<file path="src/rtl/spi_regfile_peripheral.sv">
// SPI mode-0 peripheral exposing NUM_REGS writable/readable registers.
// SPI pins are oversampled by clk through 2-flop synchronisers plus an edge-detect flop.
module spi_regfile_peripheral #(
    parameter int NUM_REGS = 5,
    parameter int ADDR_W   = 7,
    parameter int DATA_W   = 8
) (
    input  logic                       clk,
    input  logic                       rst_n,
    input  logic                       SCLK,
    input  logic                       nCS,
    input  logic                       COPI,
    output logic                       CIPO,
    output logic                       cipo_oe,
    output logic [NUM_REGS*DATA_W-1:0] regs_q,
    output logic                       wr_stb,
    output logic [ADDR_W-1:0]          wr_addr,
    output logic                       frame_err
);

    localparam int FRAME_LEN = 1 + ADDR_W + DATA_W;
    localparam int SR_W      = ADDR_W + DATA_W;
    localparam int CNT_W     = $clog2(FRAME_LEN + 2);

    localparam logic [CNT_W-1:0] CNT_ADDR  = CNT_W'(ADDR_W);
    localparam logic [CNT_W-1:0] CNT_DATA0 = CNT_W'(1 + ADDR_W);
    localparam logic [CNT_W-1:0] CNT_FULL  = CNT_W'(FRAME_LEN);
    localparam logic [CNT_W-1:0] CNT_SAT   = CNT_W'(FRAME_LEN + 1);

    // [0],[1]: synchroniser; [2]: edge-detect stage
    logic [2:0] sclk_sr;
    logic [2:0] ncs_sr;
    logic [2:0] copi_sr;

    logic sclk_rise, sclk_fall, ncs_fall, ncs_rise, ncs_low, copi_bit;

    logic [CNT_W-1:0]  cnt;
    logic [SR_W-1:0]   sreg;
    logic [SR_W-1:0]   next_sreg;
    logic              rw;
    logic [DATA_W-1:0] oshift;
    logic [DATA_W-1:0] rd_val;
    logic [ADDR_W-1:0] rd_addr;
    logic [ADDR_W-1:0] cmt_addr;
    logic [DATA_W-1:0] cmt_data;
    logic              addr_ok;
    logic              commit;
    logic              bad_len;

    logic [DATA_W-1:0] regs [NUM_REGS];

    always_ff @(posedge clk or negedge rst_n) begin
        if (!rst_n) begin
            sclk_sr <= '0;
            ncs_sr  <= '1;
            copi_sr <= '0;
        end else begin
            sclk_sr <= {sclk_sr[1:0], SCLK};
            ncs_sr  <= {ncs_sr[1:0], nCS};
            copi_sr <= {copi_sr[1:0], COPI};
        end
    end

    assign sclk_rise = sclk_sr[1] & ~sclk_sr[2];
    assign sclk_fall = ~sclk_sr[1] & sclk_sr[2];
    assign ncs_fall  = ~ncs_sr[1] & ncs_sr[2];
    assign ncs_rise  = ncs_sr[1] & ~ncs_sr[2];
    assign ncs_low   = ~ncs_sr[1];
    // Delayed one stage so data lines up with the registered SCLK edge
    assign copi_bit  = copi_sr[2];

    assign next_sreg = {sreg[SR_W-2:0], copi_bit};
    assign rd_addr   = next_sreg[ADDR_W-1:0];
    assign cmt_addr  = sreg[SR_W-1 -: ADDR_W];
    assign cmt_data  = sreg[DATA_W-1:0];
    assign addr_ok   = 32'(cmt_addr) < NUM_REGS;
    assign commit    = ncs_rise && (cnt == CNT_FULL) && rw && addr_ok;
    assign bad_len   = ncs_rise && (cnt != CNT_FULL);

    always_comb begin
        rd_val = '0;
        for (int unsigned k = 0; k < NUM_REGS; k++) begin
            if (32'(rd_addr) == k) rd_val = regs[k];
        end
    end

    always_comb begin
        regs_q = '0;
        for (int unsigned k = 0; k < NUM_REGS; k++) begin
            regs_q[k*DATA_W +: DATA_W] = regs[k];
        end
    end

    // Read data is shifted out only after the first data-bit rising edge, so the
    // controller samples the MSB on the first data clock.
    always_ff @(posedge clk or negedge rst_n) begin
        if (!rst_n) begin
            cnt    <= '0;
            sreg   <= '0;
            rw     <= 1'b0;
            oshift <= '0;
            CIPO   <= 1'b0;
        end else if (ncs_fall) begin
            cnt    <= '0;
            sreg   <= '0;
            rw     <= 1'b0;
            oshift <= '0;
            CIPO   <= 1'b0;
        end else if (ncs_rise) begin
            oshift <= '0;
            CIPO   <= 1'b0;
        end else if (ncs_low && sclk_rise) begin
            if (cnt != CNT_SAT) cnt <= cnt + CNT_W'(1);
            if (cnt == '0) begin
                rw <= copi_bit;
            end else if (cnt < CNT_FULL) begin
                sreg <= next_sreg;
            end
            if (cnt == CNT_ADDR && !rw) begin
                oshift <= rd_val << 1;
                CIPO   <= rd_val[DATA_W-1];
            end
        end else if (ncs_low && sclk_fall && !rw && cnt > CNT_DATA0) begin
            CIPO   <= oshift[DATA_W-1];
            oshift <= oshift << 1;
        end
    end

    always_ff @(posedge clk or negedge rst_n) begin
        if (!rst_n) begin
            wr_stb    <= 1'b0;
            wr_addr   <= '0;
            frame_err <= 1'b0;
            cipo_oe   <= 1'b0;
            for (int unsigned k = 0; k < NUM_REGS; k++) regs[k] <= '0;
        end else begin
            wr_stb    <= commit;
            frame_err <= bad_len;
            cipo_oe   <= ~ncs_sr[2];
            if (commit) wr_addr <= cmt_addr;
            for (int unsigned k = 0; k < NUM_REGS; k++) begin
                if (commit && 32'(cmt_addr) == k) regs[k] <= cmt_data;
            end
        end
    end

endmodule

</file>
<file path="config.mk">
export PLATFORM = asap7
export DESIGN_NAME = spi_regfile_peripheral
export DESIGN_NICKNAME = d
export VERILOG_FILES = /design/src/rtl/spi_regfile_peripheral.sv
export SDC_FILE = /design/constraint.sdc
export NUM_CORES = 1
export LEC_CHECK = 0
export BUFFER_PORTS_ARGS = -buffer_cell BUFx2_ASAP7_75t_R
export CAP_MARGIN = 20
export CORE_MARGIN = 1
export CORE_UTILIZATION = 40
export CORNER = BC
export CTS_BUF_LIST = BUFx8_ASAP7_75t_R
export DETAILED_ROUTE_END_ITERATION = 7
export GPL_ROUTABILITY_DRIVEN = 0
export PLACE_DENSITY_LB_ADDON = 0.12
export SLEW_MARGIN = 40
export SYNTH_ARGS = -nofsm -noshare
export SYNTH_HDL_FRONTEND = slang
export SYNTH_SLANG_ARGS = --single-unit
</file>
<file path="constraint.sdc">
# times in ps, capacitances in fF
create_clock -name clk -period 205 [get_ports clk]
set_input_delay 0 -clock clk [delete_from_list [all_inputs] [get_ports clk]]
set_output_delay 0 -clock clk [all_outputs]
set_load 2 [all_outputs]
</file>
==> metrics.txt, run 1 <==
Synth Register Bits=88; crit path buf inv count=0; status=finished clean; Crit-path slowest cell=DFFASRHQNx1; Slew @ Worst Pin=85.0 ps; Reg area=33.4 µm²; detailed-route vias per instance=6.63; M4 Wirelength=114 µm; share of cells above drive strength 1=0.362; H-tree levels=3; Core ar.=158 µm²; die width=14.8 µm; worst setup margin=5.12 ps; Pwr Total=1.00 mW; pins over their slew limit=0; DRC errors left=0; sum of negative setup slack=0 ps; Worst VDD drop=4.67 mV; endpoints failing setup=0; total of max-cap violations=0; fin cells=714; M3 wire length=730 µm; Highest Clock Rate=5000 MHz; Top-Level Pins=56; Hold WS=4.25 ps; leak pwr=42.8 nW; Required @ worst endpoint=232 ps; CTS Buf Count=9; Final #Nets=622; Routed Antenna Nets=0; WL/cell=2.07 µm; CP cell instances=NAND2x1, OR4x1, OA211x2, AO221x1, AOI22x1; Post-DP HPWL=1060 µm; # clock sinks=88; Diodes inserted=0; sequential share of the synthesized area=0.512; mapped cell area=65.2 µm²; leading area contributor after synthesis=DFFASRHQNx1; CTS clk-pin slew, worst paths=13 ps; Final min period=200 ps; area grow syn2layout=24.7%; Final Hold Viols=0; Crit Path Max Fanout=8; Yosys Warn Count=1; All-Layer GR Usage=0.0849; total grt overflow=0; Top Layer Used=M5; CP peak stage delay=57 ps; Via Count=4,731; CP endpoint kind=flip-flop; DRT iter0 DRCs=120; Die Area=218 µm²; final worst clock skew=3.12 ps; FILL cells=858; Crit Path Class=reg2reg; DR pass1 iterations=2; largest net degree at the start of global routing=36; Clock Path Buffers=2; Avg Cell Area, Syn=0.154 µm²; Worst setup SP type=flip-flop; Tcrit/Tclk final=0.975; clock root cell=BUFx8; Port Buf Inserts=55; power density cells=12,300 nW/µm²; reg2reg setup slack=5 ps; CTS tree=built; area taken by multi-input logic gates=26.0 µm²; Routed WL=1480 µm; max_slew headroom=0.734; first-pass GRT wire length=2270 µm; Synth top area share=0.512; DP Worst Slack=0.00593 ps; Worst-Skew Late Latency=42 ps; vias in the first global route=4,297; DP Cell Count=676; CP arrival=226 ps; Initial Util=0.414; synth unique cells=38; Rows=46; critical path's top delay family=compound AO/OA/AOI/OAI gates; WL M2=590 µm; ranking of synthesized cells by area=DFFASRHQNx1 51%, OA21x2 6.3%, NAND2x1 5.6%, INVx1 4.8%, OAI22x1 3.6%; Gate Count Post-Synth=423; hold crit path type=in2reg; RSZ-0062 raised after global routing=no; Die H=14.8 µm
[worst paths after layout]
check,from,to,cells after the start
max in group asynchronous,rst_n,cnt[4],5
setup reg to reg,copi_sr[2],oshift[7],5
min in group asynchronous,rst_n,regs_q[4],5
setup / recovery,copi_sr[2],oshift[7],5
hold / removal,COPI,copi_sr[0],5
hold reg to reg,ncs_sr[0],ncs_sr[1],1
[cell usage after synthesis]
master,number
OR3x2,1
TIEHIx1,1
BUFx6f,6
OA22x2,7
AO32x1,1
AO22x2,1
OR4x1,13
OR5x2,1
BUFx2,8
AND4x2,2
AND5x1,3
NAND3x2,1
OAI21x1,3
XNOR2x2,1
AOI22x1,7
NAND2x2,1
BUFx3,9
NOR2x1,7
XOR2x2,1
NAND2x1,42
NAND3x1,2
AND5x2,3
OR3x1,11
BUFx4f,1
AND2x2,17
INVx1,71
AO21x1,4
OA21x2,40
OA211x2,11
OR5x1,3
OAI22x1,16
AO221x1,7
INVx3,1
AND3x1,17
AND4x1,3
BUFx12f,1
DFFASRHQNx1,88
AOI21x1,11
[kinds of logic after synthesis]
kind of cell | after synthesis | share of synthesized area
flip-flops | 88 | 0.512
AND/OR/NAND/NOR | 127 | 0.194
other | 1 | 0.000671
AO/OA/AOI/OAI | 108 | 0.200
buffers and inverters | 97 | 0.0890
XOR/XNOR | 2 | 0.00492
[layout by cell type, fill, tap and decap left out, types with 9 or more instances in the layout]
cell type and n:
OA211x2 11, AND2x2 17, OR4x1 13, BUFx8 10, AND3x1 17, AOI21x1 11
DFFASRHQNx1 88, OR3x1 11, BUFx3 40, OAI22x1 16, INVx1 71, NAND2x1 42
TIEHIx1 88, BUFx6f 9, OA21x2 40, BUFx2 72
[power breakdown]
group	internal (mW)	switching (mW)	total, mW
logic	0.0447	0.0766	0.121
clock network	0.234	0.238	0.472
registers	0.397	0.0104	0.408
total	0.676	0.325	1.00
[registers in the layout, indices dropped and copies added (netlist names)]
| signal | cells |
|---|---|
| CIPO | 1 |
| cipo_oe | 1 |
| cnt | 5 |
| copi_sr | 3 |
| frame_err | 1 |
| ncs_sr | 3 |
| oshift | 7 |
| regs_q | 40 |
| rw | 1 |
| sclk_sr | 3 |
| sreg | 15 |
| wr_addr | 7 |
| wr_stb | 1 |
[routing by layer]
metal  global-route usage  vias up
M1                      -     1738
M2                  0.200     2702
M3                  0.170      248
M4                 0.0199       43
M5                 0.0267        0
M6                      0        0
M7                      0        -
[worst reg2reg max path: cells and delay by family, from the launching register on]
kind | cells | stage delay, ps
AO/OA/AOI/OAI | 3 | 74
flip-flops | 1 | 57
AND/OR/NAND/NOR | 2 | 54
[timing repair]
| item | 4_1_cts | 5_1_grt |
|---|---|---|
| setup endpoints to repair | 7 | 14 |
| setup buffers | 1 | 4 |
| hold endpoints to repair | 29 | 0 |
| hold buffers | 17 | 0 |
| pin swaps | 0 | 1 |
| resized for setup | 0 | 0 |
[layout make-up]
cell class | count | share of cell area
clock buffers | 10 | 0.0215
clock inverters | 6 | 0.00520
inverters | 72 | 0.0393
multi-input cells | 237 | 0.320
flip-flops and latches | 88 | 0.410
well taps | 92 | 0.0330
tie cells | 88 | 0.0473
repair buffers | 121 | 0.124
[per-stage QoR]
stage,area (µm²),util
detailed placement,77.3,0.490
floorplan,69.0,-
global route,81.3,0.516
finish,81.3,0.516
CTS,80.8,0.513
global placement,77.3,0.490
Power figures use the tool's default switching activity.
==> run 2: changes to the inputs <==
--- a/config.mk
+++ b/config.mk
@@ -15,4 +15,5 @@
 export GPL_ROUTABILITY_DRIVEN = 0
 export PLACE_DENSITY_LB_ADDON = 0.12
+export REMOVE_ABC_BUFFERS = 1
 export SLEW_MARGIN = 40
 export SYNTH_ARGS = -nofsm -noshare
==> constraint.sdc (replaced) <==
# times in ps, capacitances in fF
create_clock -name clk -period 205 [get_ports clk]
set_input_delay 10.25 -clock clk [delete_from_list [all_inputs] [get_ports clk]]
set_output_delay 10.25 -clock clk [all_outputs]
set_load 2 [all_outputs]
==> metrics.txt, run 2 (synthesis gave the netlist of run 1 again) <==
Die Area=218 µm² (unchanged); WL/cell=2.09 µm (+0.68%); Crit Path Max Fanout=8 (unchanged); Crit Path Class=reg2reg; largest net degree at the start of global routing=52 (+44%); DP Worst Slack=1.53 ps (+1.52 ps); Initial Util=0.414 (unchanged); Diodes inserted=0 (unchanged); CP arrival=226 ps (about the same); pins over their slew limit=0 (unchanged); DR pass1 iterations=3 (+1); CTS tree=built; Via Count=4,792 (+1.3%); DRT iter0 DRCs=150 (+25%); Worst setup SP type=flip-flop; All-Layer GR Usage=0.0862 (+0.00124); Tcrit/Tclk final=0.971 (-0.00377); Worst-Skew Late Latency=43 ps (about the same); die width=14.8 µm (unchanged); DRC errors left=0 (unchanged); DP Cell Count=680 (+0.59%); Worst Reg-to-Reg Cells=6 (+1); CTS clk-pin slew, worst paths=13 ps (about the same); status=finished, violations left; Final min period=199 ps (-0.772 ps); power density cells=12,500 nW/µm² (+1.4%); max_slew headroom=0.722 (-0.0121); CP endpoint kind=flip-flop; Slew @ Worst Pin=88.9 ps (+3.88 ps); CTS Buf Count=9 (unchanged); FF-to-FF Start=cnt[3]; utilization after layout=0.517 (+0.000925); vias in the first global route=4,420 (+2.9%); share of cells above drive strength 1=0.365 (+0.00322); Hold WS=-0.502 ps (-4.75 ps); Final #Nets=622 (unchanged); sum of negative setup slack=0 ps (unchanged); Reg power frac=0.401 (-0.006); Critical Path Source=cnt[3]; switching share of total power=0.317 (-0.00687); Pwr Total=1.02 mW (+1.6%); P_int=0.694 mW (+2.6%); Top-Level Pins=56 (unchanged); area grow syn2layout=24.9%; reg2reg setup slack=6 ps (about the same); hold crit path type=in2async; leak pwr=43.5 nW (+1.6%); fin cells=714 (unchanged); CP endpoint=oshift[5]; Core ar.=158 µm² (unchanged); first-pass GRT wire length=2300 µm (+1.4%); clock root cell=BUFx8; Routed WL=1490 µm (+0.68%); Final Hold Viols=3 (+3); Psw=0.323 mW (-0.54%); Worst VDD drop=5.29 mV (+13%); Worst R2R End=oshift[5]; Clock Path Buffers=2 (unchanged); Area after DPL=77.6 µm² (+0.43%); Rows=46 (unchanged); total grt overflow=0 (unchanged); Routed Antenna Nets=0 (unchanged); total of max-cap violations=0 (unchanged); endpoints failing setup=0 (unchanged); max reg flops=40 (unchanged); Comb power frac=0.119 (-0.002); Die H=14.8 µm (unchanged); RSZ-0062 raised after global routing=no; commonest cells after routing, fill and taps aside=88 x DFFASRHQNx1, 88 x TIEHIx1, 70 x INVx1; failing checks=negative hold slack; detailed-route vias per instance=6.71 (+1.3%); H-tree levels=3 (unchanged); fin area=81.4 µm² (+0.18%); # clock sinks=88 (unchanged); Post-DP HPWL=1100 µm (+3.1%); worst setup margin=5.89 ps (+0.772 ps); final worst clock skew=3.12 ps (-0.0000400 ps); Required @ worst endpoint=232 ps (about the same); Highest Clock Rate=5020 MHz (+0.39%); clock share of power=0.481 (+0.009); Port Buf Inserts=55 (unchanged)
## run 2: cell types whose count changed in the layout (fill, tap and decap cells not counted), sizes merged
cell and delta:
BUF +1, INV -1
## run 2: power by group through the flow
| stage | clock (mW) | sequential, mW | combinational (mW) |
|---|---|---|---|
| global placement | 0 | 0.417 | 0.114 |
| detailed placement | 0 | 0.417 | 0.115 |
| global route | 0.514 | 0.408 | 0.127 |
| CTS | 0.495 | 0.408 | 0.120 |
| finish | 0.489 | 0.407 | 0.121 |
| floorplan | 0 | 0.420 | 0.0678 |
## run 2: timing repair
action	CTS	global route
gates cloned	0	0
pin swaps	0	1
hold endpoints to repair	16	1
gates resized for setup	1	1
hold buffers	11	1
setup endpoints to repair	4	13
setup buffers	0	6
## run 2: layer usage
metal / vias up / track usage / wire length (µm)
M2: 2730 / 0.205 / 598
M7: - / 0 / 0
M3: 275 / 0.168 / 727
M5: 0 / 0.0288 / 47
M6: 0 / 0 / 0
M4: 50 / 0.0218 / 116
M1: 1737 / - / -
## run 2: layout make-up
type,count,area [µm²]
fillers,849,76.2
flip-flops and latches,88,33.4
multi-input cells,237,26.0
repair buffers,121,10.1
tie cells,88,3.85
inverters,72,3.19
well taps,92,2.68
clock buffers,11,1.92
clock inverters,5,0.365
## run 2: worst max-delay path, stage by stage, from the launching register on
cell,delay [ps]
DFFASRHQNx1,46
BUFx6f,18
NAND2x2,6
OR5x2,45
NAND3x2,17
OAI21x1,31
AOI22x1,19
## run 2: worst min-delay path by stage
stage,startpoint,endpoint,slack (ps),cells past startpoint
finish,rst_n,cnt[1],-0.5,3
global route,nCS,ncs_sr[0],0.5,4
CTS,COPI,copi_sr[0],0.9,4
detailed placement,COPI,copi_sr[0],11,1
global placement,SCLK,sclk_sr[0],11,1
floorplan,rst_n,ncs_sr[0],-16,0
==> run 3: changes to the inputs <==
- ABC_AREA: not set -> 1
==> metrics.txt, run 3 <==
Slew @ Worst Pin=124 ps (+35.6 ps); RSZ-0062 raised after global routing=yes; power density cells=11,100 nW/µm² (-11%); Avg Cell Area, Syn=0.152 µm² (-1.5%); share of cells above drive strength 1=0.308 (-0.0568); Top-Level Pins=56 (unchanged); vias in the first global route=4,832 (+9.3%); Initial Util=0.411 (-0.00229); Worst Reg-to-Reg Cells=9 (+3); synth unique cells=30 (-21%); endpoints failing setup=0 (unchanged); FF-to-FF Start=cnt[3]; CP arrival=227 ps (about the same); ranking of synthesized cells by area=DFFASRHQNx1 42%, NAND3x1 8.1%, AOI21x1 7.5%, NOR3x1 7.3%, NOR2x2 5.0%; worst setup margin=5.23 ps (-0.655 ps); Required @ worst endpoint=232 ps (about the same); Synth Register Bits=88 (unchanged); Tcrit/Tclk final=0.974 (+0.00319); synth cell count leaders=88 x DFFASRHQNx1, 79 x INVx1, 51 x AOI21x1; status=finished clean; CTS tree=built; DP Worst Slack=7.53 ps (+6.00 ps); CP endpoint kind=flip-flop; Synth top area share=0.420 (-0.0922); All-Layer GR Usage=0.0800 (-0.00616); Hold Crit Depth=4; first-pass GRT wire length=2620 µm (+14%); commonest cells after routing, fill and taps aside=88 x DFFASRHQNx1, 88 x TIEHIx1, 79 x INVx1; max_slew headroom=0.611 (-0.111); asr flop ratio synth=1.00 (unchanged); pins over their slew limit=0 (unchanged); leading area contributor after synthesis=DFFASRHQNx1; detailed-route vias per instance=6.32 (-5.8%); area grow syn2layout=21.9%; mapped cell area=79.5 µm² (+22%); DRT iter0 DRCs=88 (-41%); CTS Buf Count=9 (unchanged); Yosys Warn Count=1 (unchanged); Worst setup SP type=flip-flop; FILL cells=1,035 (+22%); Worst-Skew Late Latency=42 ps (about the same); total grt overflow=0 (unchanged); Gate Count Post-Synth=524 (+24%); leak pwr=50.5 nW (+16%); final worst clock skew=3.19 ps (+0.0727 ps); Final #Nets=727 (+17%); Post-DP HPWL=1290 µm (+17%); hold path startpoint=COPI; Diodes inserted=0 (unchanged); Main synth FF type=DFFASRHQNx1; fin cells=829 (+16%); Rows=51 (+11%); # clock sinks=88 (unchanged); hold crit path type=in2reg; Die H=16.1 µm (+9.0%); reg2reg setup slack=5 ps (about the same); Hold WS=1.52 ps (+2.02 ps); Final min period=200 ps (+0.655 ps); Crit Path Max Fanout=11 (+3); Routed Antenna Nets=0 (unchanged); total of max-cap violations=0 (unchanged); Area after DPL=92.9 µm² (+20%); Worst R2R End=regs_q[28]; Critical Path Source=cnt[3]; sequential share of the synthesized area=0.420 (-0.0922); largest net degree at the start of global routing=43 (-17%); WL/cell=1.99 µm (-4.7%); Core ar.=193 µm² (+23%); die width=16.1 µm (+9.0%); DR pass1 iterations=3 (unchanged); DRC errors left=0 (unchanged); Pwr Total=1.07 mW (+5.4%); Crit Path Class=reg2reg; max reg flops=40 (unchanged); Highest Clock Rate=5010 MHz (-0.33%); H-tree levels=3 (unchanged); WHS Endpoint=copi_sr[0]; clock root cell=BUFx8; Die Area=259 µm² (+19%); Clock Path Buffers=2 (unchanged); DP Cell Count=794 (+17%); count leader, synth=DFFASRHQNx1; Port Buf Inserts=55 (unchanged); Worst VDD drop=4.13 mV (-22%); CTS clk-pin slew, worst paths=15 ps (+2 ps); Routed WL=1650 µm (+11%); Final Hold Viols=0 (-3); Via Count=5,242 (+9.4%); fin area=96.9 µm² (+19%)
-- run 3: cell count changes after synthesis, moves of 10 or more --
cell	previous run	this run
AND3x1	17	7
OR4x1	13	1
INVx2	0	18
NOR3x1	0	36
OA21x2	40	11
OAI21x1	3	28
NOR2x2	0	27
OA211x2	11	0
OR3x1	11	1
AOI21x1	11	51
NAND3x1	2	40
NAND2x1	42	25
NOR2x1	7	36
-- run 3: worst max-delay path, stage by stage, from the launching register on --
cell,delay (ps)
DFFASRHQNx1,47
NAND2x1,21
NOR2x2,13
NAND2x2,13
NOR2x2,13
BUFx3,18
NAND3x2,10
BUFx6f,21
NOR3x1,16
NOR2x2,9
-- run 3: cell families after synthesis --
group	count (synthesis)	share of synthesized area
AO/OA/AOI/OAI	113	0.167
buffers and inverters	124	0.0900
other	1	0.000550
AND/OR/NAND/NOR	198	0.323
flip-flops	88	0.420
-- run 3: per-layer routing --
| metal | wire length, µm | track usage | vias up | share of wire |
|---|---|---|---|---|
| M6 | 0 | 0 | 0 | 0 |
| M2 | 672 | 0.190 | 3003 | 0.41 |
| M3 | 825 | 0.160 | 216 | 0.50 |
| M5 | 44 | 0.0231 | 0 | 0.027 |
| M7 | 0 | 0 | - | 0 |
| M4 | 106 | 0.0181 | 41 | 0.064 |
| M1 | - | - | 1982 | - |
-- run 3: worst max-delay path by stage --
stage,cells past startpoint,slack (ps),end
global route,9,-1,regs_q[29]
floorplan,5,-80,regs_q[28]
global placement,8,9,oshift[5]
finish,9,5,regs_q[28]
CTS,6,4,oshift[7]
detailed placement,6,8,oshift[7]
-- run 3: timing repair --
item / 4_1_cts / 5_1_grt
endpoints found under the setup margin: 0 / 35
endpoints found under the hold margin: 62 / 1
gates resized for setup: 0 / 3
setup buffers: 0 / 7
hold buffers: 11 / 1
-- run 3: metrics by stage --
step                TNS, ps   util
floorplan             -2140      -
global placement          0  0.480
detailed placement        0  0.480
CTS                       0  0.496
global route          -3.37  0.501
finish                    0  0.501
-- run 3: final cells by class --
| type | instances | area (µm²) | share of cell area |
|---|---|---|---|
| multi-input cells | 311 | 39.1 | 0.404 |
| flip-flops and latches | 88 | 33.4 | 0.344 |
| repair buffers | 126 | 10.7 | 0.111 |
| inverters | 98 | 4.58 | 0.0472 |
| tie cells | 88 | 3.85 | 0.0397 |
| well taps | 102 | 2.97 | 0.0307 |
| clock buffers | 11 | 1.92 | 0.0199 |
| clock inverters | 5 | 0.365 | 0.00376 |
-- run 3: report_power, final --
group          internal (mW)  switching (mW)
Combinational         0.0518           0.109
Clock                  0.254           0.238
Sequential             0.406          0.0128
Total                  0.712           0.359
